$ cat src/rtl/multicycle_decoder_pkg.sv
// Shared encodings for the multicycle ARM control decoder.
package multicycle_decoder_pkg;

  // Main FSM state encodings; 10..15 are illegal and recover to FETCH.
  typedef enum logic [3:0] {
    S_FETCH    = 4'd0,
    S_DECODE   = 4'd1,
    S_MEMADR   = 4'd2,
    S_MEMREAD  = 4'd3,
    S_MEMWB    = 4'd4,
    S_MEMWRITE = 4'd5,
    S_EXECUTER = 4'd6,
    S_EXECUTEI = 4'd7,
    S_ALUWB    = 4'd8,
    S_BRANCH   = 4'd9
  } state_t;

  // ALUControl codes
  localparam logic [1:0] ALU_ADD = 2'b00;
  localparam logic [1:0] ALU_SUB = 2'b01;
  localparam logic [1:0] ALU_AND = 2'b10;
  localparam logic [1:0] ALU_ORR = 2'b11;

  // ResultSrc select codes
  localparam logic [1:0] RES_ALUOUT    = 2'b00;
  localparam logic [1:0] RES_DATA      = 2'b01;
  localparam logic [1:0] RES_ALURESULT = 2'b10;

  // ALUSrcB select codes
  localparam logic [1:0] SRCB_RD2    = 2'b00;
  localparam logic [1:0] SRCB_EXTIMM = 2'b01;
  localparam logic [1:0] SRCB_FOUR   = 2'b10;

  // Op field codes (Op=11 is undefined)
  localparam logic [1:0] OP_DP  = 2'b00;
  localparam logic [1:0] OP_MEM = 2'b01;
  localparam logic [1:0] OP_BR  = 2'b10;

  // Data-processing cmd codes
  localparam logic [3:0] CMD_ADD = 4'b0100;
  localparam logic [3:0] CMD_SUB = 4'b0010;
  localparam logic [3:0] CMD_AND = 4'b0000;
  localparam logic [3:0] CMD_ORR = 4'b1100;
  localparam logic [3:0] CMD_CMP = 4'b1010;

  // Commands whose result also updates the carry/overflow flags.
  function automatic logic cmd_is_arith(input logic [3:0] cmd);
    return (cmd == CMD_ADD) || (cmd == CMD_SUB) || (cmd == CMD_CMP);
  endfunction

endpackage

$ cat src/rtl/multicycle_decoder_alu_decoder.sv
// Combinational ALU decoder: ALU operation, flag-write enables and CMP write suppression.
module alu_decoder
  import multicycle_decoder_pkg::*;
(
  input  logic [5:0] funct,
  input  logic [1:0] op,
  input  logic       alu_op,
  output logic [1:0] alu_control,
  output logic [1:0] flag_w,
  output logic       no_write
);

  logic [3:0] cmd;
  logic       funct_i_unused;

  assign cmd            = funct[4:1];
  // The immediate bit only steers the FSM, not the ALU operation.
  assign funct_i_unused = funct[5];

  // NoWrite depends only on the instruction, so it stays valid through ALUWB.
  assign no_write = (op == OP_DP) && (cmd == CMD_CMP);

  // Decode the ALU operation and flag enables when the FSM requests an ALU op.
  always_comb begin
    alu_control = ALU_ADD;
    flag_w      = 2'b00;
    if (alu_op) begin
      case (cmd)
        CMD_ADD: alu_control = ALU_ADD;
        CMD_SUB: alu_control = ALU_SUB;
        CMD_AND: alu_control = ALU_AND;
        CMD_ORR: alu_control = ALU_ORR;
        CMD_CMP: alu_control = ALU_SUB;
        default: alu_control = ALU_ADD;
      endcase
      case (cmd)
        CMD_ADD, CMD_SUB, CMD_AND, CMD_ORR, CMD_CMP:
          flag_w = {funct[0], funct[0] & cmd_is_arith(cmd)};
        default:
          flag_w = 2'b00;
      endcase
    end
  end

endmodule

$ cat src/rtl/multicycle_decoder.sv
// Control decoder for the multicycle ARM datapath: main FSM, PC logic and output decode.
//
// state    | meaning
// ---------+-------------------------------------------------
// FETCH    | load IR, PC <= PC+4
// DECODE   | read registers, precompute PC+8
// MEMADR   | compute memory address (base + imm)
// MEMREAD  | read data memory at ALUOut
// MEMWB    | write loaded data to Rd
// MEMWRITE | write RD2 to memory at ALUOut
// EXECUTER | data-processing with register operand
// EXECUTEI | data-processing with immediate operand
// ALUWB    | write ALU result to Rd
// BRANCH   | PC <= PC+8+imm
module multicycle_decoder
  import multicycle_decoder_pkg::*;
(
  input  logic       Clk,
  input  logic       Reset,
  input  logic [1:0] Op,
  input  logic [5:0] Funct,
  input  logic [3:0] Rd,
  output logic [3:0] State,
  output logic       IRWrite,
  output logic       NextPC,
  output logic       AdrSrc,
  output logic       ALUSrcA,
  output logic [1:0] ALUSrcB,
  output logic [1:0] ResultSrc,
  output logic [1:0] ImmSrc,
  output logic [1:0] RegSrc,
  output logic [1:0] ALUControl,
  output logic [1:0] FlagW,
  output logic       PCS,
  output logic       RegW,
  output logic       MemW,
  output logic       NoWrite
);

  state_t state_q;
  state_t state_d;
  logic   alu_op;
  logic   branch;
  logic   irwrite_s;
  logic   nextpc_s;
  logic   regw_s;
  logic   memw_s;

  // State register; reset abandons any instruction in flight.
  always_ff @(posedge Clk or posedge Reset) begin
    if (Reset) state_q <= S_FETCH;
    else       state_q <= state_d;
  end

  // Next-state logic; illegal encodings fall through to FETCH.
  always_comb begin
    state_d = S_FETCH;
    case (state_q)
      S_FETCH:  state_d = S_DECODE;
      S_DECODE: begin
        case (Op)
          OP_MEM:  state_d = S_MEMADR;
          OP_DP:   state_d = Funct[5] ? S_EXECUTEI : S_EXECUTER;
          OP_BR:   state_d = S_BRANCH;
          default: state_d = S_FETCH;
        endcase
      end
      S_MEMADR:   state_d = Funct[0] ? S_MEMREAD : S_MEMWRITE;
      S_MEMREAD:  state_d = S_MEMWB;
      S_MEMWB:    state_d = S_FETCH;
      S_MEMWRITE: state_d = S_FETCH;
      S_EXECUTER: state_d = S_ALUWB;
      S_EXECUTEI: state_d = S_ALUWB;
      S_ALUWB:    state_d = S_FETCH;
      S_BRANCH:   state_d = S_FETCH;
      default:    state_d = S_FETCH;
    endcase
  end

  // Moore output decode; strobes are suppressed while Reset is held so that
  // the FETCH state seen during reset cannot load the IR or advance the PC.
  always_comb begin
    irwrite_s = 1'b0;
    nextpc_s  = 1'b0;
    AdrSrc    = 1'b0;
    ALUSrcA   = 1'b0;
    ALUSrcB   = SRCB_RD2;
    ResultSrc = RES_ALUOUT;
    regw_s    = 1'b0;
    memw_s    = 1'b0;
    alu_op    = 1'b0;
    branch    = 1'b0;
    case (state_q)
      S_FETCH: begin
        irwrite_s = 1'b1;
        nextpc_s  = 1'b1;
        ALUSrcA   = 1'b1;
        ALUSrcB   = SRCB_FOUR;
        ResultSrc = RES_ALURESULT;
      end
      S_DECODE: begin
        ALUSrcA   = 1'b1;
        ALUSrcB   = SRCB_FOUR;
        ResultSrc = RES_ALURESULT;
      end
      S_MEMADR:   ALUSrcB = SRCB_EXTIMM;
      S_MEMREAD:  AdrSrc  = 1'b1;
      S_MEMWB: begin
        ResultSrc = RES_DATA;
        regw_s    = 1'b1;
      end
      S_MEMWRITE: begin
        AdrSrc = 1'b1;
        memw_s = 1'b1;
      end
      S_EXECUTER: alu_op = 1'b1;
      S_EXECUTEI: begin
        ALUSrcB = SRCB_EXTIMM;
        alu_op  = 1'b1;
      end
      S_ALUWB:    regw_s = 1'b1;
      S_BRANCH: begin
        ALUSrcB   = SRCB_EXTIMM;
        ResultSrc = RES_ALURESULT;
        branch    = 1'b1;
      end
      default: ;
    endcase
    if (Reset) begin
      irwrite_s = 1'b0;
      nextpc_s  = 1'b0;
      regw_s    = 1'b0;
      memw_s    = 1'b0;
      alu_op    = 1'b0;
      branch    = 1'b0;
    end
  end

  alu_decoder u_alu_decoder (
    .funct       (Funct),
    .op          (Op),
    .alu_op      (alu_op),
    .alu_control (ALUControl),
    .flag_w      (FlagW),
    .no_write    (NoWrite)
  );

  assign State   = state_q;
  assign IRWrite = irwrite_s;
  assign NextPC  = nextpc_s;
  assign RegW    = regw_s;
  assign MemW    = memw_s;
  assign ImmSrc  = Op;
  assign RegSrc  = {Op == OP_MEM, Op == OP_BR};
  // A write to R15 redirects the PC in the same cycle as the register write.
  assign PCS     = branch | (regw_s & (Rd == 4'hF));

endmodule

$ cat config.mk
export PLATFORM = asap7
export DESIGN_NAME = multicycle_decoder
export DESIGN_NICKNAME = d
export VERILOG_FILES = /design/src/rtl/multicycle_decoder_pkg.sv /design/src/rtl/multicycle_decoder_alu_decoder.sv /design/src/rtl/multicycle_decoder.sv
export SDC_FILE = /design/constraint.sdc
export NUM_CORES = 1
export LEC_CHECK = 0
export ABC_AREA = 1
export BUFFER_PORTS_ARGS = -buffer_cell BUFx2_ASAP7_75t_R
export CORE_MARGIN = 1
export CORE_UTILIZATION = 48
export CORNER = TC
export CTS_CLUSTER_DIAMETER = 8
export DETAILED_ROUTE_END_ITERATION = 8
export GPL_ROUTABILITY_DRIVEN = 0
export PLACE_DENSITY = 0.95
export RECOVER_POWER = 25
export SETUP_SLACK_MARGIN = 5.0
export SLEW_MARGIN = 25
export SYNTH_ARGS = -nofsm -noshare
export SYNTH_HDL_FRONTEND = slang
export SYNTH_SLANG_ARGS = --single-unit
$ cat constraint.sdc
# times in ps, capacitances in fF
create_clock -name Clk -period 712 [get_ports Clk]
set_clock_uncertainty 20 [all_clocks]
set_input_delay 213.6 -clock Clk [delete_from_list [all_inputs] [get_ports Clk]]
set_output_delay 213.6 -clock Clk [all_outputs]
set_load 1 [all_outputs]
==> run_results.csv, run 1 <==
group,metric,value,unit
clock_tree,htreeDepth,1,
clock_tree,clk-insertion-delay-late,34,ps
drt,postRouteAntennaNets,0,
power,swShare,50.94,%
timing,period_share,80.40,%
power,p_comb_share,69.1,%
synthesis,yosysSeqAreaShare,17.84,%
grt,grt_max_degree,9,
critical_path,crit_start,"Reset",
power,leakage,9.123,nW
finish,syn_to_final_growth,39.62,%
finish,nNetsFinal,131,
drt,drt_wl_total,183,um
placed_design,place_ws,141.2,ps
power,power,0.08443,mW
grt,grt_pass1_vias,820,
die,io_pins,38,
critical_path,crit_required,478,ps
synthesis,netlist_area,8.500,um^2
timing,max_clock_freq,1747,MHz
critical_path,crit_path_max_fanout,8,
timing,worst_slack,139.6,ps
critical_path,critPathKind,"input pin to primary output",
power,intPower,0.04141,mW
power,p_clk_share,8.0,%
critical_path,worst_r2r_endpoint,"State[2]",
grt,grt_pass1_wl,311,um
clock_tree,numClockSinks,4,
die,rows,15,
synthesis,synth.avg_cell_area,0.1090,um^2
outcome,status,"complete, no violations",
drt,dr.pass1.iters,4,
clock_tree,cts_buffer_depth,2,
die,dieArea,38.54,um^2
clock_tree,numCtsBuffers,3,
die,initial_utilization,50.48,%
critical_path,endpoint_kind,"primary output",
critical_path,slowest_stage,"NAND3x1",
drt,vias,760,
synthesis,ys_seq_elements,4,
drt,routedWlPerCell,1.262,um
timing,rsz0062_at_grt,"false",
placed_design,dp_hpwl,166.7,um
critical_path,crit_end,"FlagW[0]",
clock_tree,cts_root_buf,"BUFx2",
grt,gr-total-overflow,0,
timing,slew_violations,0,
finish,layout-drive-gt1-share,43.48,%
job,cap_violations,0,
finish,largest_reg_flops,4,
clock_tree,hold_buffers,0,
clock_tree,post_cts_resized,0,
critical_path,r2r_cells,5,
drt,via_per_inst,5.241,
hold_path,hold_path.class,"flop to flop",
synthesis,yosysWarnings,1,
drt,drcViolationCount,0,
timing,fin_tns_setup,0,ps
power,seqPwrFrac,22.9,%
power,ir_drop,1.929,mV
power,p_sw,0.04301,mW
placed_design,numPortBuffers,37,
synthesis,postSynthCellCount,78,
die,fp.coreArea,16.84,um^2
critical_path,worst_path_largest_cell_delay,39,ps
timing,finalHoldViolCount,0,
timing,worst_slew_pin_slew,105.0,ps
critical_path,r2r_slack,482,ps
die,die_w,6.208,um
grt,gr-usage-all-layers,6.671,%
clock_tree,clk_pin_slew,10,ps
die,fp.dieH,6.208,um
critical_path,reg2reg_from,"State[1]",
timing,period_needed,572.4,ps
critical_path,worst_ep_arrival_time,339,ps
synthesis,synth.distinct_cells,24,
clock_tree,cts_tree,"built",
timing,setup_violations,0,
timing,max-slew-margin-rel,67.20,%
critical_path,path_cells,"BUFx2 > INVx1 > NAND3x1 > NOR2x1 > BUFx2",
finish,antennaDiodeCount,0,
critical_path,cp-start-kind,"input pin",
clock_tree,post-cts-setup-buffers,0,
drt,drtIter0Drc,3,
critical_path,cp_common_cell,"BUFx2",
power,p_per_area,7114,nW/um^2
==> worst min path at each step <==
stage	slack (ps)	start	to	cells after the start
finish	68	State[3]	State[0]	2
global route	71	State[3]	State[0]	2
CTS	69	State[3]	State[0]	2
detailed placement	71	State[3]	State[0]	2
global placement	69	State[3]	State[0]	2
floorplan	65	State[3]	State[0]	2
==> synthesized netlist by cell type (all sizes together) <==
cell | number | area, um^2
AND3 | 3 | 0.2624
TIEHI | 1 | 0.04374
OAI21 | 6 | 0.6998
NOR2 | 17 | 1.545
NAND3 | 4 | 0.6415
AND2 | 4 | 0.4082
INV | 14 | 0.7436
AND4 | 1 | 0.1021
AOI21 | 3 | 0.3499
AO22 | 1 | 0.1312
NOR3 | 2 | 0.3208
NAND2 | 9 | 0.8456
BUF | 6 | 0.5540
AO21 | 2 | 0.1895
DFFASRHQN | 4 | 1.516
AOI22 | 1 | 0.1458
==> power groups by stage <==
stage,clock [mW],combinational (mW),sequential (mW)
2_1_floorplan,0,0.0501,0.0143
3_3_place_gp,0,0.0580,0.0193
3_5_place_dp,0,0.0588,0.0194
4_1_cts,0.00682,0.0590,0.0194
5_1_grt,0.00732,0.0614,0.0197
6_report,0.00678,0.0583,0.0193
==> logic make-up (layout without fill, tap and decap cells) <==
group,after synthesis,after routing,share of synthesized area [%]
AO/OA/AOI/OAI,13,13,17.84
buffers and inverters,20,54,15.27
AND/OR/NAND/NOR,40,40,48.54
flip-flops,4,4,17.84
other,1,4,0.5146
==> routing by layer <==
| metal | share of wire, % | GRT usage [%] | routed length (um) |
|---|---|---|---|
| M2 | 30 | 10.17 | 54 |
| M3 | 46 | 14.09 | 85 |
| M4 | 14 | 3.396 | 26 |
| M5 | 9.8 | 5.162 | 18 |
| M6 | 0 | 0 | 0 |
| M7 | 0 | 0 | 0 |
==> worst max-delay path: cells and delay by family <==
kind / cells / cell delay (ps)
buffers and inverters: 3 / 68
AND/OR/NAND/NOR: 2 / 55
==> final cells by class <==
cell class / count / area, um^2
multi-input cells: 53 / 5.642
tie cells: 4 / 0.1750
well taps: 30 / 0.8748
inverters: 14 / 0.7436
repair buffers: 37 / 2.697
fillers: 89 / 4.972
flip-flops and latches: 4 / 1.516
clock buffers: 3 / 0.2187
==> per-stage QoR <==
| stage | hold WS [ps] | std cells | util [%] | area, um^2 |
|---|---|---|---|---|
| 2_1_floorplan | 64.77 | 81 | - | 8.631 |
| 3_3_place_gp | 68.52 | 142 | 69.18 | 11.65 |
| 3_5_place_dp | 70.81 | 142 | 69.18 | 11.65 |
| 4_1_cts | 68.63 | 145 | 70.48 | 11.87 |
| 5_1_grt | 71.11 | 145 | 70.48 | 11.87 |
| 6_report | 67.76 | 145 | 70.48 | 11.87 |
==> cells in the final DEF (no fill, tap or decap), drive strengths merged <==
master     count
AND2           4
AND3           3
AND4           1
AO21           2
AO22           1
AOI21          3
AOI22          1
BUF           40
DFFASRHQN      4
INV           14
NAND2          9
NAND3          4
NOR2          17
NOR3           2
OAI21          6
TIEHI          4
No activity file was read; power rests on OpenSTA's default activity.
==> run 2, diff against run 1 <==
--- a/config.mk
+++ b/config.mk
@@ -7,13 +7,14 @@
 export LEC_CHECK = 0
 export ABC_AREA = 1
 export BUFFER_PORTS_ARGS = -buffer_cell BUFx2_ASAP7_75t_R
+export CORE_ASPECT_RATIO = 1.25
 export CORE_MARGIN = 1
-export CORE_UTILIZATION = 48
+export CORE_UTILIZATION = 40
 export CORNER = TC
 export CTS_CLUSTER_DIAMETER = 8
 export DETAILED_ROUTE_END_ITERATION = 8
 export GPL_ROUTABILITY_DRIVEN = 0
-export PLACE_DENSITY = 0.95
+export PLACE_DENSITY = 0.88
 export RECOVER_POWER = 25
 export SETUP_SLACK_MARGIN = 5.0
 export SLEW_MARGIN = 25
==> constraint.sdc (replaced) <==
# times in ps, capacitances in fF
create_clock -name Clk -period 470 [get_ports Clk]
set_clock_uncertainty 20 [all_clocks]
set_input_delay 141 -clock Clk [delete_from_list [all_inputs] [get_ports Clk]]
set_output_delay 141 -clock Clk [all_outputs]
set_load 1 [all_outputs]
==> run 2 against run 1 <==
  * Flip-flop and latch count is the same
  * Clock power rose by 50%
  * Non-clock buffer count did not move
  * Combinational power increased by 50%
  * Via count increased by 2.4%
  * Clock-buffer cell count is the same
  * Die area rose by 14%
  * Hold slack better by 1.5 ps
  * Largest power group unchanged
==> run_results.csv, run 2 (synthesis gave the netlist of run 1 again) <==
group,metric,value,unit
clock_tree,cts_buffer_depth,2,
timing,setup_violations,0,
timing,max_clock_freq,2333,MHz
drt,dr.pass1.iters,1,
drt,vias,778,
timing,worst_slew_pin_slew,107.8,ps
timing,period_share,91.18,%
timing,rsz0062_at_grt,"false",
grt,gr-total-overflow,0,
critical_path,crit_path_max_fanout,8,
placed_design,numPortBuffers,37,
finish,multi_input_area,5.584,um^2
outcome,status,"complete, no violations",
clock_tree,clk-insertion-delay-late,34,ps
drt,drcViolationCount,0,
placed_design,dp_hpwl,174.6,um
finish,final_common_cell,"BUFx2",
hold_path,hold_path.class,"flop to flop",
power,leakage,9.075,nW
drt,drtIter0Drc,0,
hold_path,worstHoldStart,"State[3]",
power,seqPwrFrac,22.9,%
power,swShare,50.83,%
finish,seq_area,1.516,um^2
die,dieArea,43.80,um^2
power,p_per_area,10550,nW/um^2
power,intPower,0.06218,mW
finish,largest_reg_flops,4,
power,p_clk_share,8.1,%
finish,antennaDiodeCount,0,
placed_design,place_ws,43.91,ps
clock_tree,htreeDepth,1,
clock_tree,numCtsBuffers,3,
grt,grt_max_degree,9,
power,ir_drop,2.942,mV
critical_path,path_cells,"BUFx2 > INVx1 > NAND3x1 > NOR2x1 > BUFx2",
die,die_w,6.123,um
clock_tree,post_cts_resized,0,
drt,drt_wl_total,192,um
die,fp.coreArea,19.68,um^2
critical_path,reg2reg_from,"State[1]",
grt,gr-usage-all-layers,5.917,%
finish,layout_common_cells,"BUFx2, NOR2x1, INVx1",
clock_tree,numClockSinks,4,
timing,slew_violations,0,
die,fp.dieH,7.154,um
finish,syn_to_final_growth,41.00,%
clock_tree,cts_root_buf,"BUFx2",
clock_tree,clk_pin_slew,9,ps
critical_path,slowest_stage,"NAND3x1",
critical_path,critPathKind,"input pin to primary output",
finish,nFillCells,133,
critical_path,worst_ep_arrival_time,268,ps
die,io_pins,38,
critical_path,cp-start-kind,"input pin",
grt,grt_pass1_vias,841,
power,p_comb_share,69.0,%
timing,finalHoldViolCount,0,
critical_path,crit_required,309,ps
drt,via_per_inst,5.152,
timing,worst_slack,41.46,ps
die,rows,18,
critical_path,worst_path_largest_cell_delay,40,ps
clock_tree,cts_tree,"built",
finish,layout-drive-gt1-share,42.61,%
grt,grt_pass1_wl,327,um
power,p_sw,0.06429,mW
critical_path,cp_common_cell,"BUFx2",
job,cap_violations,0,
finish,nNetsFinal,131,
critical_path,crit_start,"Reset",
critical_path,endpoint_kind,"primary output",
drt,routedWlPerCell,1.272,um
timing,max-slew-margin-rel,66.31,%
clock_tree,post-cts-setup-buffers,0,
clock_tree,hold_buffers,0,
timing,period_needed,428.5,ps
die,initial_utilization,43.18,%
drt,postRouteAntennaNets,0,
timing,fin_tns_setup,0,ps
run 2: cell count changes in the layout (fill, tap and decap cells not counted):
| cell | delta |
|---|---|
| NOR2x2 | -1 |
| NOR2x1 | +1 |
run 2: final cells by class:
| cell class | count | area share [%] |
|---|---|---|
| clock buffers | 3 | 1.825 |
| flip-flops and latches | 4 | 12.65 |
| repair buffers | 37 | 22.51 |
| inverters | 14 | 6.204 |
| well taps | 36 | 8.759 |
| multi-input cells | 53 | 46.59 |
| tie cells | 4 | 1.460 |
run 2: worst max-delay path: cells and delay by family:
family,cells,cell delay (ps)
buffers and inverters,3,68
and+or+nand+nor,2,56
run 2: metrics by stage:
stage / area [um^2] / hold WS (ps) / instances / util, % / power, mW
6_report: 11.98 / 69.27 / 151 / 60.89 / 0.1265
5_1_grt: 11.98 / 71.23 / 151 / 60.89 / 0.1329
4_1_cts: 12.04 / 69.60 / 151 / 61.19 / 0.1293
3_5_place_dp: 11.82 / 70.70 / 148 / 60.07 / 0.1190
3_3_place_gp: 11.82 / 69.26 / 148 / 60.07 / 0.1173
2_1_floorplan: 8.631 / 64.77 / 81 / - / 0.09751
run 2: power by group through the flow:
stage | Sequential, mW | Clock, mW | Combinational (mW)
3_5_place_dp | 0.0296 | 0 | 0.0893
3_3_place_gp | 0.0292 | 0 | 0.0880
6_report | 0.0289 | 0.0102 | 0.0873
5_1_grt | 0.0296 | 0.0109 | 0.0924
4_1_cts | 0.0295 | 0.0103 | 0.0895
2_1_floorplan | 0.0216 | 0 | 0.0759
run 2: routing by layer:
layer / global-route usage (%) / routed length (um) / part of all wire [%]
M7: 0 / 0 / 0
M6: 0 / 0 / 0
M5: 4.767 / 18 / 9.4
M4: 3.141 / 28 / 15
M3: 12.58 / 95 / 49
M2: 8.559 / 49 / 26
run 2: worst paths after layout:
path | to | slack [ps] | cells past startpoint
setup / recovery | FlagW[0] | 41 | 5
hold / removal | State[0] | 69 | 2
setup reg to reg | State[2] | 227 | 5
hold reg to reg | State[0] | 69 | 2
max in group asynchronous | State[0] | 305 | 2
min in group asynchronous | State[3] | 106 | 2
==> run 3, diff against run 2 <==
--- a/config.mk
+++ b/config.mk
@@ -9,15 +9,17 @@
 export BUFFER_PORTS_ARGS = -buffer_cell BUFx2_ASAP7_75t_R
 export CORE_ASPECT_RATIO = 1.25
 export CORE_MARGIN = 1
-export CORE_UTILIZATION = 40
+export CORE_UTILIZATION = 41
 export CORNER = TC
 export CTS_CLUSTER_DIAMETER = 8
+export CTS_CLUSTER_SIZE = 14
 export DETAILED_ROUTE_END_ITERATION = 8
 export GPL_ROUTABILITY_DRIVEN = 0
-export PLACE_DENSITY = 0.88
+export PLACE_DENSITY = 0.89
 export RECOVER_POWER = 25
-export SETUP_SLACK_MARGIN = 5.0
 export SLEW_MARGIN = 25
 export SYNTH_ARGS = -nofsm -noshare
 export SYNTH_HDL_FRONTEND = slang
+export SYNTH_HIERARCHICAL = 1
+export SYNTH_MINIMUM_KEEP_SIZE = 0
 export SYNTH_SLANG_ARGS = --single-unit
==> run 3 against run 2 <==
  * Cell area is 2.7% higher
  * Maximum frequency is 2.2% lower
  * Via count is 5.7% lower
  * Die area is 0.54% lower
  * Global-route usage is 0.17 points higher
  * Combinational power is 8.6% lower
  * Clock-buffer cell count stayed put
  * Critical path depth is 2 higher
  * Cell count is 0.66% lower
  * First-iteration DRC count is 2 higher
  * Utilization is 1.6 points higher
  * Hold slack better by 8.8 ps
  * Largest cell class unchanged
  * Largest power group unchanged
  * Highest routed layer unchanged
==> run_results.csv, run 3 <==
group,metric,value,unit
outcome,status,"complete, no violations",
synthesis,postSynthCellCount,75,
drt,postRouteAntennaNets,0,
finish,syn_to_final_growth,42.33,%
timing,finalHoldViolCount,0,
synthesis,ys_top_cells_by_area,"DFFASRHQNx1, NOR2x2, NAND3x1",
critical_path,crit_start,"Reset",
finish,antennaDiodeCount,0,
grt,use_m3,12.66,%
job,cap_violations,0,
drt,m3RoutedLength,94,um
critical_path,cp_num_cells,7,
placed_design,dp.cells,147,
critical_path,slowest_stage,"AND3x1",
clock_tree,cts_buffer_depth,2,
die,fp.dieH,7.134,um
timing,max-slew-margin-rel,74.27,%
drt,drtIter0Drc,2,
timing,max_clock_freq,2283,MHz
drt,via_per_inst,4.893,
finish,final_common_cell,"BUFx2",
synthesis,synthSimpleGateAreaFrac,49.58,%
timing,fin_tns_setup,0,ps
clock_tree,cts_root_buf,"BUFx2",
critical_path,worst_r2r_endpoint,"State[3]",
synthesis,synth-compound-area-share,16.19,%
critical_path,r2r_cells,4,
timing,worst_slack,31.92,ps
die,dieArea,43.57,um^2
die,fp.coreArea,19.68,um^2
synthesis,yosysWarnings,33,
placed_design,dp_hpwl,176.3,um
grt,grt_max_degree,8,
placed_design,numPortBuffers,37,
timing,worst_slew_pin_slew,82.33,ps
grt,use_m2,10.53,%
critical_path,reg2reg_from,"State[3]",
finish,largest_reg_flops,4,
clock_tree,post-cts-setup-buffers,0,
drt,dr.pass1.iters,2,
clock_tree,numClockSinks,4,
synthesis,async_flop_share,100.0,%
drt,wl_m4,29,um
drt,drcViolationCount,0,
placed_design,placed_area,12.17,um^2
synthesis,yosysSeqAreaShare,17.54,%
power,power,0.1152,mW
synthesis,synth_adder_area_share,0,%
finish,layout-drive-gt1-share,54.39,%
finish,nNetsFinal,130,
placed_design,place_ws,38.73,ps
critical_path,endpoint_kind,"primary output",
grt,grt_pass1_wl,332,um
critical_path,worst_path_largest_cell_delay,33,ps
critical_path,worst_ep_arrival_time,277,ps
finish,stdcell_area,12.31,um^2
timing,rsz0062_at_grt,"false",
grt,busiest_layer,"M3",
timing,setup_violations,0,
clock_tree,clk-insertion-delay-late,34,ps
clock_tree,cts_tree,"built",
synthesis,ys_seq_elements,4,
critical_path,critPathTopFamily,"buffers and inverters",
power,ir_drop,2.661,mV
hold_path,hold_path.class,"flop to flop",
drt,drt_wl_total,193,um
synthesis,synth.avg_cell_area,0.1153,um^2
synthesis,synth_area_leader_cell,"DFFASRHQNx1",
grt,grt_pass1_vias,792,
synthesis,synth_common_cells,"NAND2x1, AND3x1, INVx1, INVx2, NOR2x1",
clock_tree,clk_pin_slew,9,ps
timing,period_needed,438.1,ps
die,die_w,6.107,um
finish,layout_common_cells,"BUFx2, NAND2x1, INVx1",
power,leakage,9.441,nW
critical_path,crit_end,"PCS",
clock_tree,htreeDepth,1,
critical_path,critPathKind,"input pin to primary output",
clock_tree,post_cts_resized,0,
critical_path,cp_common_cell,"BUFx2",
synthesis,synth.distinct_cells,24,
critical_path,r2r_slack,239,ps
grt,gr-usage-all-layers,6.083,%
synthesis,netlist_area,8.646,um^2
die,io_pins,38,
timing,slew_violations,0,
timing,timing.hold.ws,78.10,ps
grt,gr-total-overflow,0,
power,p_per_area,9362,nW/um^2
finish,final_cells,150,
die,rows,18,
finish,nFillCells,126,
drt,m2_length,60,um
drt,routedWlPerCell,1.287,um
critical_path,crit_required,309,ps
die,initial_utilization,43.93,%
critical_path,path_buf_inv,4,
clock_tree,hold_buffers,0,
synthesis,synth_top_area_share,17.54,%
finish,fin_util,62.52,%
grt,globalRoutem4Util,3.343,%
critical_path,crit_path_max_fanout,7,
synthesis,synth_comb_area_leader,"simple AND/OR/NAND/NOR gates",
synthesis,synthFlopType,"DFFASRHQNx1",
synthesis,synth-xor-area-share,1.855,%
critical_path,cp-start-kind,"input pin",
critical_path,path_cells,"BUFx2 > INVx1 > BUFx2 > AND3x1 > NAND2x1 > OAI21x1 > BUFx2",
drt,vias,734,
synthesis,yosysMostFrequentCell,"NAND2x1",
timing,period_share,93.21,%
clock_tree,numCtsBuffers,3,
[run 3: cells by family after synthesis]
logic type	count (synthesis)
AO/OA/AOI/OAI	12
XOR/XNOR	1
buffers and inverters	19
flip-flops	4
other	1
AND/OR/NAND/NOR	38
[run 3: tightest hold or removal path, delay by kind of cell (launching register included)]
family,cells,cell delay [ps]
flip-flops,1,74
AO/OA/AOI/OAI,2,25
buffers and inverters,1,11
[run 3: worst min path at each step]
stage | slack, ps | start | cells past startpoint | end
3_3_place_gp | 77 | State[1] | 3 | State[2]
2_1_floorplan | 71 | State[0] | 3 | State[0]
4_1_cts | 78 | State[1] | 3 | State[2]
6_report | 78 | State[1] | 3 | State[2]
5_1_grt | 82 | State[1] | 3 | State[2]
3_5_place_dp | 78 | State[1] | 3 | State[2]
[run 3: power breakdown]
group | switching, mW | internal, mW
combinational | 0.0435 | 0.0362
sequential | 0.0100 | 0.0153
clock | 0.00374 | 0.00640
[run 3: cell type report]
| type | count | area, um^2 | area share [%] |
|---|---|---|---|
| flip-flops and latches | 4 | 1.516 | 12.32 |
| multi-input cells | 51 | 5.788 | 47.04 |
| inverters | 14 | 0.7873 | 6.398 |
| well taps | 36 | 1.050 | 8.531 |
| repair buffers | 38 | 2.770 | 22.51 |
| tie cells | 4 | 0.1750 | 1.422 |
| clock buffers | 3 | 0.2187 | 1.777 |
[run 3: metal layers]
layer	up-vias	share of wire (%)
M4	9	15
M2	373	31
M1	305	-
M7	-	0
M5	0	4.1
M3	47	49
M6	0	0
